[src/rtl/demux_pkg.sv]
// Shared definitions for the demux select sequencer.
// Channel-pick helpers walk an enable mask in ascending order.
package demux_pkg;

    localparam int NUM_CH = 4;
    localparam int CH_W   = 2;

    typedef enum logic {
        IDLE,
        DWELL
    } state_t;

    typedef struct packed {
        logic            wrap;
        logic [CH_W-1:0] ch;
    } ch_pick_t;

    function automatic logic [CH_W-1:0] first_ch(
        input logic [NUM_CH-1:0] mask
    );
        logic [CH_W-1:0] r;
        r = '0;
        for (int i = NUM_CH - 1; i >= 0; i--) begin
            if (mask[i]) r = CH_W'(i);
        end
        return r;
    endfunction

    // wrap=1 means cur was the highest enabled channel
    function automatic ch_pick_t next_ch(
        input logic [CH_W-1:0]   cur,
        input logic [NUM_CH-1:0] mask
    );
        ch_pick_t r;
        r.wrap = 1'b1;
        r.ch   = first_ch(mask);
        for (int i = NUM_CH - 1; i >= 0; i--) begin
            if (mask[i] && (i > int'(cur))) begin
                r.wrap = 1'b0;
                r.ch   = CH_W'(i);
            end
        end
        return r;
    endfunction

endpackage

[src/rtl/demux_select_seq.sv]
// Sweeps the demux select over enabled channels with a dwell count.
// Forwards a registered copy of din to the demux while sweeping.
module demux_select_seq
    import demux_pkg::*;
#(
    parameter int DWELL_W = 8
) (
    input  logic               clk,
    input  logic               rst,
    input  logic               start,
    input  logic               abort,
    input  logic               mode,
    input  logic [NUM_CH-1:0]  ch_mask,
    input  logic [DWELL_W-1:0] dwell,
    input  logic               din,
    output logic               a,
    output logic [CH_W-1:0]    s,
    output logic               busy,
    output logic               sweep_done,
    output logic               err
);

    state_t              state, state_n;
    logic [DWELL_W-1:0]  cnt, cnt_n;
    logic [DWELL_W-1:0]  rel_q, rel_n;
    logic [NUM_CH-1:0]   mask_q, mask_n;
    logic                mode_q, mode_n;
    logic [CH_W-1:0]     s_n;
    logic                a_n, sd_n, err_n;
    logic [DWELL_W-1:0]  dwell_m1;
    ch_pick_t            pick;

    always_ff @(posedge clk) begin
        if (rst) begin
            state      <= IDLE;
            cnt        <= '0;
            rel_q      <= '0;
            mask_q     <= '0;
            mode_q     <= 1'b0;
            s          <= '0;
            a          <= 1'b0;
            sweep_done <= 1'b0;
            err        <= 1'b0;
        end else begin
            state      <= state_n;
            cnt        <= cnt_n;
            rel_q      <= rel_n;
            mask_q     <= mask_n;
            mode_q     <= mode_n;
            s          <= s_n;
            a          <= a_n;
            sweep_done <= sd_n;
            err        <= err_n;
        end
    end

    assign busy = (state == DWELL);

    // dwell of 0 behaves as 1, so the reload value saturates at 0
    assign dwell_m1 = (dwell == '0) ? '0 : dwell - DWELL_W'(1);
    assign pick     = next_ch(s, mask_q);

    always_comb begin
        state_n = state;
        cnt_n   = cnt;
        rel_n   = rel_q;
        mask_n  = mask_q;
        mode_n  = mode_q;
        s_n     = s;
        a_n     = 1'b0;
        sd_n    = 1'b0;
        err_n   = 1'b0;
        unique case (state)
            IDLE: begin
                s_n = '0;
                if (start && !abort) begin
                    if (ch_mask == '0) begin
                        err_n = 1'b1;
                    end else begin
                        state_n = DWELL;
                        mode_n  = mode;
                        mask_n  = ch_mask;
                        rel_n   = dwell_m1;
                        cnt_n   = dwell_m1;
                        s_n     = first_ch(ch_mask);
                    end
                end
            end
            DWELL: begin
                if (abort) begin
                    state_n = IDLE;
                    cnt_n   = '0;
                    s_n     = '0;
                end else if (cnt != '0) begin
                    cnt_n = cnt - DWELL_W'(1);
                end else begin
                    cnt_n = rel_q;
                    if (!pick.wrap) begin
                        s_n = pick.ch;
                    end else begin
                        sd_n = 1'b1;
                        if (mode_q) begin
                            s_n = pick.ch;
                        end else begin
                            state_n = IDLE;
                            s_n     = '0;
                        end
                    end
                end
            end
            default: state_n = IDLE;
        endcase
        if (state_n == DWELL) a_n = din;
    end

endmodule
[config.mk]
export PLATFORM = ihp-sg13g2
export DESIGN_NAME = demux_select_seq
export DESIGN_NICKNAME = d
export VERILOG_FILES = /design/src/rtl/demux_pkg.sv /design/src/rtl/demux_select_seq.sv
export SDC_FILE = /design/constraint.sdc
export NUM_CORES = 1
export LEC_CHECK = 0
export BUFFER_PORTS_ARGS = -buffer_cell sg13g2_buf_2
export CORE_MARGIN = 18
export CORE_UTILIZATION = 55
export CTS_CLUSTER_DIAMETER = 120
export DETAILED_ROUTE_END_ITERATION = 8
export GPL_ROUTABILITY_DRIVEN = 0
export PLACE_DENSITY_LB_ADDON = 0.25
export SYNTH_ARGS = -nofsm -noshare
export SYNTH_HDL_FRONTEND = slang
export SYNTH_SLANG_ARGS = --single-unit
[constraint.sdc]
create_clock -name clk -period 1.5 [get_ports clk]
set_input_delay 0.075 -clock clk [delete_from_list [all_inputs] [get_ports clk]]
set_output_delay 0.075 -clock clk [all_outputs]
set_load 0.05 [all_outputs]
[ihp-sg13g2_excerpts/config.mk]
# From ihp-sg13g2/config.mk (excerpt)
# The design's config.mk overrides what is set with ?=.
export DONT_USE_CELLS += \
sg13g2_lgcp_1 \
sg13g2_sighold \
sg13g2_slgcp_1 \
sg13g2_dfrbp_2
export IO_PLACER_V ?= Metal2
export IO_PLACER_H ?= Metal3
export CORE_MARGIN ?= 17.5
export PLACE_DENSITY ?= 0.65
export MIN_ROUTING_LAYER    ?= Metal2
export MAX_ROUTING_LAYER    ?= Metal5
[ihp-sg13g2_excerpts/tech.lef]
# From ihp-sg13g2/lef/sg13g2_tech.lef (excerpt)
LAYER Metal2
  TYPE ROUTING ;
  DIRECTION VERTICAL ;
  PITCH 0.48 ;
  WIDTH 0.20 ;
END Metal2
LAYER Metal3
  TYPE ROUTING ;
  DIRECTION HORIZONTAL ;
  PITCH 0.42 ;
  WIDTH 0.20 ;
END Metal3
LAYER Metal4
  TYPE ROUTING ;
  DIRECTION VERTICAL ;
  PITCH 0.48 ;
  WIDTH 0.20 ;
END Metal4
LAYER Metal5
  TYPE ROUTING ;
  DIRECTION HORIZONTAL ;
  PITCH 0.42 ;
  WIDTH 0.20 ;
END Metal5
# From ihp-sg13g2/lef/sg13g2_stdcell.lef (excerpt)
SITE CoreSite
  CLASS CORE ;
  SIZE 0.48 BY 3.78 ;
END CoreSite
[ihp-sg13g2_excerpts/setRC.tcl]
# From ihp-sg13g2/setRC.tcl (excerpt)
# kohm/um and pF/um, for estimates until the routed wires are extracted.
set_layer_rc -layer Metal2 -resistance 2.53519E-03 -capacitance 1.69121E-04
set_layer_rc -layer Metal3 -resistance 1.54329E-03 -capacitance 1.82832E-04
set_layer_rc -layer Metal4 -resistance 6.31424E-04 -capacitance 1.66454E-04
set_layer_rc -layer Metal5 -resistance 6.84051E-04 -capacitance 8.57431E-05
set_wire_rc -signal -resistance 2.07259E-03 -capacitance 1.73072E-04
set_wire_rc -clock -resistance 2.48603E-03 -capacitance 1.44812E-04
[ihp-sg13g2_excerpts/cells.lib]
/* An excerpt, not the whole library; the values are those that the flow read. Cells: for some kinds
   of gate, the type with the most total area after synthesis of run 1. Some cells of the worst
   setup path after layout of run 1 are included. Some of that path's arcs have their delay table,
   with only the index points near the path's slews and loads. Further tables are examples, with
   their first few index points only. Other cells, attributes and tables are omitted. */
/* ihp-sg13g2/lib/sg13g2_stdcell_typ_1p20V_25C.lib */
library (sg13g2_stdcell_typ_1p20V_25C) {
  delay_model : table_lookup;
  capacitive_load_unit (1,pf);
  leakage_power_unit : "1pW";
  time_unit : "1ns";
  voltage_unit : "1V";
  nom_temperature : 25;
  nom_voltage : 1.2;
  operating_conditions (sg13g2_stdcell_typ_1p20V_25C) {
    process : 1;
    temperature : 25;
    voltage : 1.2;
  }
  lu_table_template (TIMING_DELAY_7x7ds1) {
    variable_1 : input_net_transition;
    variable_2 : total_output_net_capacitance;
  }
  power_lut_template (passive_POWER_7x1ds1) {
    variable_1 : input_transition_time;
  }
  cell (sg13g2_a21oi_1) {
    area : 9.072;
    cell_leakage_power : 114.477;
    pin (Y) {
      direction : "output";
      function : "!((A1*A2)+B1)";
      max_capacitance : 0.3;
      timing () {
        related_pin : "A2";
        timing_sense : negative_unate;
        timing_type : combinational;
        cell_rise (TIMING_DELAY_7x7ds1) {
          index_1 ("0.0966, 0.174");
          index_2 ("0.001, 0.0234");
          values ( \
            "0.0831245, 0.219637", \
            "0.100136, 0.247476" \
          );
        }
      }
    }
    pin (A1) {
      direction : "input";
      capacitance : 0.00301392;
    }
    pin (A2) {
      direction : "input";
      capacitance : 0.00304949;
    }
    pin (B1) {
      direction : "input";
      capacitance : 0.00287829;
    }
  }
  cell (sg13g2_a21oi_2) {
    area : 14.5152;
    pin (Y) {
      direction : "output";
      function : "!((A1*A2)+B1)";
      max_capacitance : 0.6;
      timing () {
        related_pin : "A2";
        timing_sense : negative_unate;
        timing_type : combinational;
        cell_fall (TIMING_DELAY_7x7ds1) {
          index_1 ("0.0966, 0.174");
          index_2 ("0.001, 0.0468");
          values ( \
            "0.0687005, 0.175312", \
            "0.0866366, 0.20758" \
          );
        }
      }
    }
    pin (A1) {
      direction : "input";
      capacitance : 0.00581304;
    }
    pin (A2) {
      direction : "input";
      capacitance : 0.00608028;
    }
    pin (B1) {
      direction : "input";
      capacitance : 0.00564011;
    }
  }
  cell (sg13g2_and2_1) {
    area : 9.072;
    pin (X) {
      direction : "output";
      function : "(A*B)";
      max_capacitance : 0.3;
      timing () {
        related_pin : "B";
        timing_sense : positive_unate;
        timing_type : combinational;
        cell_fall (TIMING_DELAY_7x7ds1) {
          index_1 ("0.0186, 0.0966, 0.174");
          index_2 ("0.001, 0.0234");
          values ( \
            "0.0614448, 0.117965", \
            "0.0973659, 0.155017", \
            "0.120862, 0.179861" \
          );
        }
      }
    }
    pin (A) {
      direction : "input";
      capacitance : 0.00254256;
    }
    pin (B) {
      direction : "input";
      capacitance : 0.00253612;
    }
  }
  cell (sg13g2_dfrbpq_1) {
    area : 48.9888;
    cell_leakage_power : 510.516;
    pin (Q) {
      direction : "output";
      function : "IQ";
      max_capacitance : 0.3;
      timing () {
        related_pin : "CLK";
        timing_sense : non_unate;
        timing_type : rising_edge;
        cell_fall (TIMING_DELAY_7x7ds1) {
          index_1 ("0.0186, 0.0966, 0.174");
          index_2 ("0.0234, 0.039");
          values ( \
            "0.209118, 0.243731", \
            "0.246853, 0.281603", \
            "0.272107, 0.306819" \
          );
        }
      }
    }
    pin (CLK) {
      direction : "input";
      capacitance : 0.00276968;
      internal_power () {
        rise_power (passive_POWER_7x1ds1) {
          index_1 ("0.0186, 0.0966, 0.174");
          values ( \
            "0.0110468, 0.0106605, 0.0106869" \
          );
        }
      }
    }
    pin (D) {
      direction : "input";
      capacitance : 0.00141962;
    }
    pin (RESET_B) {
      direction : "input";
      capacitance : 0.00508666;
    }
    ff (IQ,IQN) {
      clear : "RESET_B'";
      clocked_on : "CLK";
      next_state : "D";
    }
  }
  cell (sg13g2_nand2_1) {
    area : 7.2576;
    cell_leakage_power : 81.2456;
    pin (Y) {
      direction : "output";
      function : "!(A*B)";
      max_capacitance : 0.3;
    }
    pin (A) {
      direction : "input";
      capacitance : 0.00288593;
    }
    pin (B) {
      direction : "input";
      capacitance : 0.00297812;
    }
  }
  cell (sg13g2_o21ai_1) {
    area : 9.072;
    cell_leakage_power : 126.64;
    pin (Y) {
      direction : "output";
      function : "!((A1+A2)*B1)";
      max_capacitance : 0.3;
    }
    pin (A1) {
      direction : "input";
      capacitance : 0.00337155;
    }
    pin (A2) {
      direction : "input";
      capacitance : 0.0033406;
    }
    pin (B1) {
      direction : "input";
      capacitance : 0.00320963;
    }
  }
  cell (sg13g2_or4_1) {
    area : 14.5152;
    pin (X) {
      direction : "output";
      function : "(A+B+C+D)";
      max_capacitance : 0.3;
      timing () {
        related_pin : "C";
        timing_sense : positive_unate;
        timing_type : combinational;
        cell_fall (TIMING_DELAY_7x7ds1) {
          index_1 ("0.0186, 0.0966, 0.174");
          index_2 ("0.0234, 0.039");
          values ( \
            "0.252877, 0.294672", \
            "0.279143, 0.320768", \
            "0.301363, 0.343039" \
          );
        }
      }
    }
    pin (A) {
      direction : "input";
      capacitance : 0.00258785;
    }
    pin (B) {
      direction : "input";
      capacitance : 0.00249715;
    }
    pin (C) {
      direction : "input";
      capacitance : 0.00246439;
    }
    pin (D) {
      direction : "input";
      capacitance : 0.00238229;
    }
  }
}
* After elaboration in Yosys (flattened, before gate mapping)
Cells that the tools add are included.
Word-level totals: register bits 27, bits of input ports 18, word-level logic and storage cells 67
Cells by class: $add $sub $neg 2, $lt $le $gt $ge 3, eq/ne operators 3, muxes and demuxes 33, bitwise gates (word level) 4, reductions and logical operators 13
Operators by type and width (count):
- $mux 8 | 5
- $mux 2 | 14
- $pmux 8 s2 | 1
- $sub 8x1->8 const B | 2
- $mux 3 | 3
- $logic_not 8->1 | 1
- $mux 1 | 8
- $reduce_bool 8->1 | 1
- $gt 2x2->1 const A | 2
- $logic_and 1x1->1 | 4
- $logic_not 4->1 | 1
- $ne 2x2->1 const B | 2
- $not 1->1 | 4
- $pmux 2 s2 | 1
- $reduce_or 4->1 | 1
- $ne 3x3->1 const B | 1
- $reduce_and 3->1 | 1
- $reduce_or 3->1 | 1
- $gt 1x2->1 const A | 1
- $pmux 1 s2 | 1
- $reduce_and 2->1 | 1
- $reduce_or 2->1 | 1
- $logic_not 1->1 | 1

* Logic depth before layout (Yosys ltp)
Gate-level depths: netlist of run 1.
word-level depth 13, gate-level depth with buffers 6, depth with buffers taken out 5

* Worst setup path before layout of run 1
No wires, ideal clock.
path kind register to register, start point reg state, in the netlist busy, end point reg s[1], library setup time 125 ps, data arrival time 955 ps, path slack 420 ps, stages on the path, launching flop included 7, path buffers 1, cell sequence dfrbpq_1 > buf_4 > inv_1 > nor2_1 > nand2_1 > o21ai_1 > a21oi_1
Between the ends: longest elaborated chain between the ends 2
RTL lines:
- start: declaration | line demux_select_seq.sv:23 | state_t state, state_n;
- start signal: assignment | line demux_select_seq.sv:45 | state <= state_n;
- $not 1->1 (no line)
- $pmux 2 s2 | line demux_select_seq.sv:73 | unique case (state)
- end signal: assignment | line demux_select_seq.sv:50 | s <= s_n;
- end: declaration | line demux_select_seq.sv:17 | output logic [CH_W-1:0] s,
Several ways; a longest one is shown, not always the timed one. A chain may end at the register's enable or synchronous reset.

* Worst setup path in the final report of run 1
start point reg cnt[0], end point reg a
Between the ends: longest elaborated chain between the ends 6
RTL lines:
- start: declaration | line demux_select_seq.sv:24 | logic [DWELL_W-1:0] cnt, cnt_n;
- start signal: assignment | line demux_select_seq.sv:46 | cnt <= cnt_n;
- $reduce_bool 8->1 | line demux_select_seq.sv:94 | end else if (cnt != '0) begin
- $mux 1 | line demux_select_seq.sv:94
- $mux 1 | line demux_select_seq.sv:90 | if (abort) begin
- $pmux 1 s2 | line demux_select_seq.sv:73
- $not 1->1 (no line)
- $reduce_or 2->1 (no line)
- end signal: assignment | line demux_select_seq.sv:51 | a <= a_n;
- end: declaration | line demux_select_seq.sv:16 | output logic a,
Every way passes these cells.

* The excerpt's cells in the synthesized netlist of run 1
Cells by type:
- dfrbpq_1 | count 27, area 1322.7 sq um
- o21ai_1 | count 27, area 244.9 sq um
- a21oi_1 | count 26, area 235.9 sq um
- nand2_1 | count 28, area 203.2 sq um
- or4_1 | count 3, area 43.5 sq um
- and2_1 | count 4, area 36.3 sq um
- a21oi_2 | count 1, area 14.5 sq um
- types not in the excerpt (24) | count 95, area 947.0 sq um
- total | count 211, area 3048.1 sq um

* Worst setup path after layout of run 1, arc by arc
With extracted wires. A load is pins plus wire; the timer also models wire resistance, so a delay can differ from the table's value at that load.
Launch: path kind register to register, clock arrival at the launching flip-flop 0.1989 ns
Arc by arc:
- dfrbpq_1 | arc CLK to Q, edge in and out rise to fall, input wire delay 0.0000 ns, slew at the input 0.0499 ns, load capacitance 0.0274 pF, cell delay 0.2329 ns, arrival at the output 0.4318 ns
- or4_1 | arc C to X, edge in and out fall to fall, input wire delay 0.0003 ns, slew at the input 0.0898 ns, load capacitance 0.0251 pF, cell delay 0.2811 ns, arrival at the output 0.7132 ns
- or4_1 | arc C to X, edge in and out fall to fall, input wire delay 0.0002 ns, slew at the input 0.1087 ns, load capacitance 0.0360 pF, cell delay 0.3158 ns, arrival at the output 1.0292 ns
- a21oi_1 | arc A2 to Y, edge in and out fall to rise, input wire delay 0.0008 ns, slew at the input 0.1411 ns, load capacitance 0.0074 pF, cell delay 0.1334 ns, arrival at the output 1.1634 ns
- a21oi_2 | arc A2 to Y, edge in and out rise to fall, input wire delay 0.0001 ns, slew at the input 0.1036 ns, load capacitance 0.0094 pF, cell delay 0.0902 ns, arrival at the output 1.2536 ns
- and2_1 | arc B to X, edge in and out fall to fall, input wire delay 0.0001 ns, slew at the input 0.0604 ns, load capacitance 0.0028 pF, cell delay 0.0853 ns, arrival at the output 1.3391 ns
At the end point: data arrival time 1.3391 ns, required time 1.5936 ns, path slack 0.2544 ns

==> flow_summary.toml, run 1 <==
[floorplanning]
top_level_ports = 24
nWellTaps = 0
die_width_um = 110.4
floorplan.initialDensity_pct = 57.42
die_height_um = 110.4
core_um2 = 5309
rows = 19
die-area_um2 = 12200

[timing]
fin_worst_skew_ns = 0.002829
drv_fanout = 0
max_slew_margin_pct = 84.51
clock.fmax_mhz = 802.8
total_negative_setup_slack_ns = 0
fin_hold_ws_ns = 0.02099
timing.final.crit_period_ns = 1.246
post-route-period-util_pct = 83.04
final-setup-viol-count = 0
final_max_slew_viol_count = 0
unrepaired_setup_endpoints_after_global_routing = "no"
worstMarginPinSlew_ns = 0.3884
hold_viol = 0

[power]
power_density_nw_per_um2 = 445.6
seq_power_share_pct = 67.9
static_leakage_nw = 126.6
switching_share_pct = 20.02
p_int_mw = 1.234
power.clock.fraction_pct = 18.2
share_comb_of_total_power_pct = 13.9
net-switching-power_uw = 308.8
ir_worst_vdd_v = 0.003942

[grt]
grt-ovfl-total = 0
grt.total_usage_pct = 6.467
grt_pass1_wl_um = 8870
first_global_vias = 1530
grt_antenna_before_repair = 0
grt_max_degree = 9

[min_path]
worst_hold_path.endpoint = "a$_SDFF_PP0_"
hp-start = "din"
min_path_cells = 2
worst_hold_path_type = "input pin to flip-flop"

[cts]
postCtsSetupBuffers = 0
cts-buffers-inserted = 5
clkTransAtPathRegs_ns = 0.05
number_of_buffers_between_clock_root_and_the_deepest_sink = 2
cts.sinks = 27
cts_htree_levels = 2
cts_resized = 0
root_buffer = "buf_4"
tritoncts = "done"
hold_buffers = 0
worst_skew_late_latency_ns = 0.20

[critical_path]
worst_ep_required_time_ns = 1.59
worst_setup_path_end_kind = "flip-flop"
path_max_fanout = 7
rrSetupSlack_ns = 0.25
worst_ep_arrival_time_ns = 1.34
setup.worst_path.class = "flip-flop to flip-flop"
crit_top_cell = "or4_1"
path_buf_inv = 0
path_cells = "or4_1 -> or4_1 -> a21oi_1 -> a21oi_2 -> and2_1"
cpLargestDelayFamily = "simple AND/OR/NAND/NOR gates"
worstReg2RegEnd = "a$_SDFF_PP0_"
timing.reg2reg.worst_path_depth = 5
critical_path.startpoint_type = "flip-flop"
critical-path-slowest-cell = "or4_1"
reg2reg_from = "cnt[0]$_SDFFE_PP0P_"
crit_path_max_incr_delay_ns = 0.32

[drt]
drt_wl_total_um = 5296
vias = 1519
wl_per_cell_um = 20.06
detailedRoute.firstIterationViolations = 59
drt_pass1_iterations = 4
vias_per_cell = 5.754
detail-route-antenna-nets = 0
post-route-drc-count = 0

[synthesis]
syn-cell-area_um2 = 3048
synth_flop_cell = "dfrbpq_1"
synthCells = 211
syn-mean-instance-area_um2 = 14.45
ys_seq_area_share_pct = 43.39
flip_flop_and_latch_count_after_synthesis = 27
yosysUniqueCellTypes = 31
ys.warnings.count = 1

[finish]
antennaDiodeCount = 0
layout.cells.most_common = "nand2_1"
num-nets-final = 283
layout-drive-gt1-share_pct = 13.26
most-common-layout-cells = "28 x nand2_1, 27 x o21ai_1, 27 x dfrbpq_1, 27 x tiehi, 26 x a21oi_1"
area.growth.synth_to_final_pct = 13.57

[placement]
io_port_bufs = 23
place.detailed.hpwl_um = 4217

[job]
timing.max_cap.violations = 0

[run_status]
run_status = "finished clean"
-- cells in the mapped netlist, types with 3 or more instances --
master,instances,area share (%)
o21ai_1,27,8.0
nor2_1,25,6.0
nand2b_1,4,1.2
nor4_1,7,2.5
nand2_1,28,6.7
or2_1,5,1.5
nor2b_1,5,1.5
mux2_1,4,2.4
nor3_1,9,2.7
nand3_1,3,0.89
buf_4,4,1.9
a21oi_1,26,7.7
dfrbpq_1,27,43
or4_1,3,1.4
inv_1,7,1.3
a21o_1,4,1.7
and2_1,4,1.2
-- sequential cells by signal, summed over array words and instances, names as in the netlist --
| register | cells |
|---|---|
| cnt | 8 |
| rel_q | 8 |
| mask_q | 4 |
| s | 2 |
| a | 1 |
| busy | 1 |
| err | 1 |
| mode_q | 1 |
| sweep_done | 1 |
-- power groups by stage --
stage	Clock [mW]	Combinational, mW	Sequential (mW)
floorplan	0	0.158	1.06
global placement	0	0.209	1.06
CTS	0.284	0.212	1.05
global route	0.310	0.242	1.05
detailed placement	0	0.211	1.06
finish	0.281	0.214	1.05
-- cells by family after synthesis --
logic type,synth area share [%]
other,0.2381
muxes,2.381
and+or+nand+nor,28.69
DFF,43.39
xor gates and xnor gates,0.9524
AOI/OAI and AO/OA,19.58
buffers and inverters,4.762
-- per-layer routing --
metal,vias to the layer above,wire (um),part of all wire [%],global-route usage [%]
Metal5,-,0,0,0
Metal4,0,51,0.96,0
Metal3,19,2432,46,10.58
Metal2,660,2812,53,15.98
Metal1,840,-,-,-
-- metrics by stage --
stage          total power [mW]  setup WS, ns  utilization, %  std cells  area [um^2]
2_1_floorplan             1.220        0.4202               -        237         3237
3_3_place_gp              1.270        0.2624           63.74        258         3384
3_5_place_dp              1.272        0.2781           63.74        258         3384
4_1_cts                   1.544        0.2656           65.21        264         3462
5_1_grt                   1.602        0.1777           65.21        264         3462
6_report                  1.543        0.2544           65.21        264         3462
-- final cells by class --
cell class | count | area, um^2
Fill cell | 291 | 1847
Clock inverter | 1 | 5.443
Clock buffer | 5 | 72.58
Multi-Input combinational cell | 168 | 1573
Inverter | 7 | 38.10
Timing Repair Buffer | 29 | 254.0
Sequential cell | 27 | 1323
Tie cell | 27 | 196.0
-- worst max-delay path by stage --
stage               depth (start not counted)  slack (ns)           endpoint                 from
floorplan                                   6        0.42  s[1]$_SDFFE_PP0P_      busy$_SDFF_PP0_
global placement                            5        0.26       a$_SDFF_PP0_  cnt[0]$_SDFFE_PP0P_
detailed placement                          5        0.28       a$_SDFF_PP0_  cnt[0]$_SDFFE_PP0P_
CTS                                         5        0.27       a$_SDFF_PP0_  cnt[0]$_SDFFE_PP0P_
global route                                5        0.18  s[0]$_SDFFE_PP0P_  cnt[0]$_SDFFE_PP0P_
finish                                      5        0.25       a$_SDFF_PP0_  cnt[0]$_SDFFE_PP0P_
(Power assumes the default switching activity.)
==> inputs of run 2 (changes only) <==
Settings changed: CORE_UTILIZATION 55 to 52.
Clock period 1.5 ns to 1.1 ns, I/O delays scaled along.
==> flow_summary.toml, run 2 (synthesized netlist as in run 1, its figures left out) <==
[cts]
root_buffer = "buf_4"
number_of_buffers_between_clock_root_and_the_deepest_sink = 2
clkTransAtPathRegs_ns = 0.05
cts-buffers-inserted = 5
cts_htree_levels = 2
tritoncts = "done"
cts.sinks = 27
worst_skew_late_latency_ns = 0.20

[timing]
fin_hold_ws_ns = 0.02668
post-route-period-util_pct = 102.0
max_slew_margin_pct = 90.45
drv_fanout = 0
hold_viol = 0
total_negative_setup_slack_ns = -0.02150
final_max_slew_viol_count = 0
final-setup-viol-count = 1
clock.fmax_mhz = 891.7
unrepaired_setup_endpoints_after_global_routing = "yes"
worstMarginPinSlew_ns = 0.2396
layout_setup_ws_ns = -0.02150
fin_worst_skew_ns = 0.004815
timing.final.crit_period_ns = 1.122

[power]
power_density_nw_per_um2 = 579.9
ir_worst_vdd_v = 0.005898
net-switching-power_uw = 425.4
seq_power_share_pct = 66.3
static_leakage_nw = 142.4
power.clock.fraction_pct = 17.4
switching_share_pct = 19.86
share_comb_of_total_power_pct = 16.3
p_int_mw = 1.717

[critical_path]
setup.worst_path.class = "flip-flop to flip-flop"
worst_setup_path_end_kind = "flip-flop"
path_max_fanout = 5
path_cells = "or4_1 -> buf_2 -> or3_1 -> o21ai_1 -> a21oi_1 -> a21o_1"
worst_ep_required_time_ns = 1.18
critical-path-slowest-cell = "or4_1"
crit_path_max_incr_delay_ns = 0.22
critical_path.startpoint_type = "flip-flop"
worst_ep_arrival_time_ns = 1.20

[grt]
grt_max_degree = 8
first_global_vias = 1678
grt_pass1_wl_um = 9338
grt_antenna_before_repair = 0
grt.total_usage_pct = 6.572
grt-ovfl-total = 0

[finish]
antennaDiodeCount = 0
layout-drive-gt1-share_pct = 14.98
area.growth.synth_to_final_pct = 21.19
fillerInstances = 323
most-common-layout-cells = "27 x nand2_1, 27 x o21ai_1, 27 x dfrbpq_1, 27 x tiehi, 26 x buf_2"
num-nets-final = 306
largestRegisters = "cnt x8, rel_q x8, mask_q x4"

[placement]
place.detailed.hpwl_um = 4497
io_port_bufs = 23

[floorplanning]
rows = 20
core_um2 = 5770
nWellTaps = 0
top_level_ports = 24
die-area_um2 = 12670
die_height_um = 112.6
die_width_um = 112.6
floorplan.initialDensity_pct = 52.83

[run_status]
violations = "negative setup slack"
run_status = "complete, but fails checks"

[drt]
wl_per_cell_um = 19.77
vias_per_cell = 5.707
detailedRoute.firstIterationViolations = 100
vias = 1638
drt_wl_total_um = 5674
post-route-drc-count = 0
drt_pass1_iterations = 4
detail-route-antenna-nets = 0

[job]
timing.max_cap.violations = 0

[min_path]
worst_hold_path_type = "input pin to flip-flop"
run 2: changes by cell type in the layout (fill, tap and decap cells not counted), sizes merged:
cell         before  now
buf              34   56
dlygate4sd3       0    1
run 2: layout make-up:
type	count	area, um^2	share of cell area (%)
repair buffers	52	473.6	12.82
clock inverters	1	5.443	0.1473
clock buffers	5	72.58	1.965
inverters	7	38.10	1.031
tie cells	27	196.0	5.305
multi-input cells	168	1586	42.93
flip-flops and latches	27	1323	35.81
run 2: per-stage QoR:
stage | worst slack, ns | power [mW] | cell area [um^2] | util (%) | cells
floorplan | 0.02022 | 1.664 | 3237 | - | 237
CTS | 0.02017 | 2.139 | 3667 | 63.55 | 286
finish | -0.02150 | 2.142 | 3694 | 64.03 | 287
global placement | 0.04208 | 1.759 | 3571 | 61.89 | 279
detailed placement | 0.01241 | 1.764 | 3571 | 61.89 | 279
global route | -0.09606 | 2.232 | 3694 | 64.03 | 287
run 2: power groups by stage:
stage	combinational [mW]	sequential [mW]	clock [mW]
4_1_cts	0.331	1.42	0.388
3_3_place_gp	0.322	1.44	0
5_1_grt	0.389	1.42	0.420
3_5_place_dp	0.325	1.44	0
6_report	0.349	1.42	0.373
2_1_floorplan	0.215	1.45	0
run 2: worst paths after layout:
kind	to	slack (ns)	from	cells after the start
worst max-delay path	cnt[7]$_SDFFE_PP0P_	-0.02	cnt[2]$_SDFFE_PP0P_	6
worst min-delay path	mode_q$_SDFFE_PP0P_	0.03	mode	3
worst max register to register	cnt[7]$_SDFFE_PP0P_	-0.02	cnt[2]$_SDFFE_PP0P_	6
worst min register to register	rel_q[3]$_SDFFE_PP0P_	0.30	rel_q[3]$_SDFFE_PP0P_	2
run 2: repair_timing:
item	4_1_cts	5_1_grt
endpoints found under the hold margin	1	0
gates cloned	0	0
pin swaps	1	1
gates resized for setup	1	3
hold buffers	1	0
setup buffers	0	1
setup endpoints to repair	2	8
run 2: critical path: cells and delay by family, from the launching register on:
| family | cells | cell delay [ns] |
|---|---|---|
| AO/OA/AOI/OAI | 3 | 0.34 |
| buffers and inverters | 1 | 0.11 |
| flip-flops | 1 | 0.18 |
| AND/OR/NAND/NOR | 2 | 0.38 |
run 2: metal layers:
layer	wire length [um]	part of all wire [%]	up-vias	GRT usage, %
Metal5	0	0	-	0
Metal1	-	-	886	-
Metal3	2522	44	30	10.37
Metal4	173	3.0	0	0
Metal2	2979	53	722	16.68
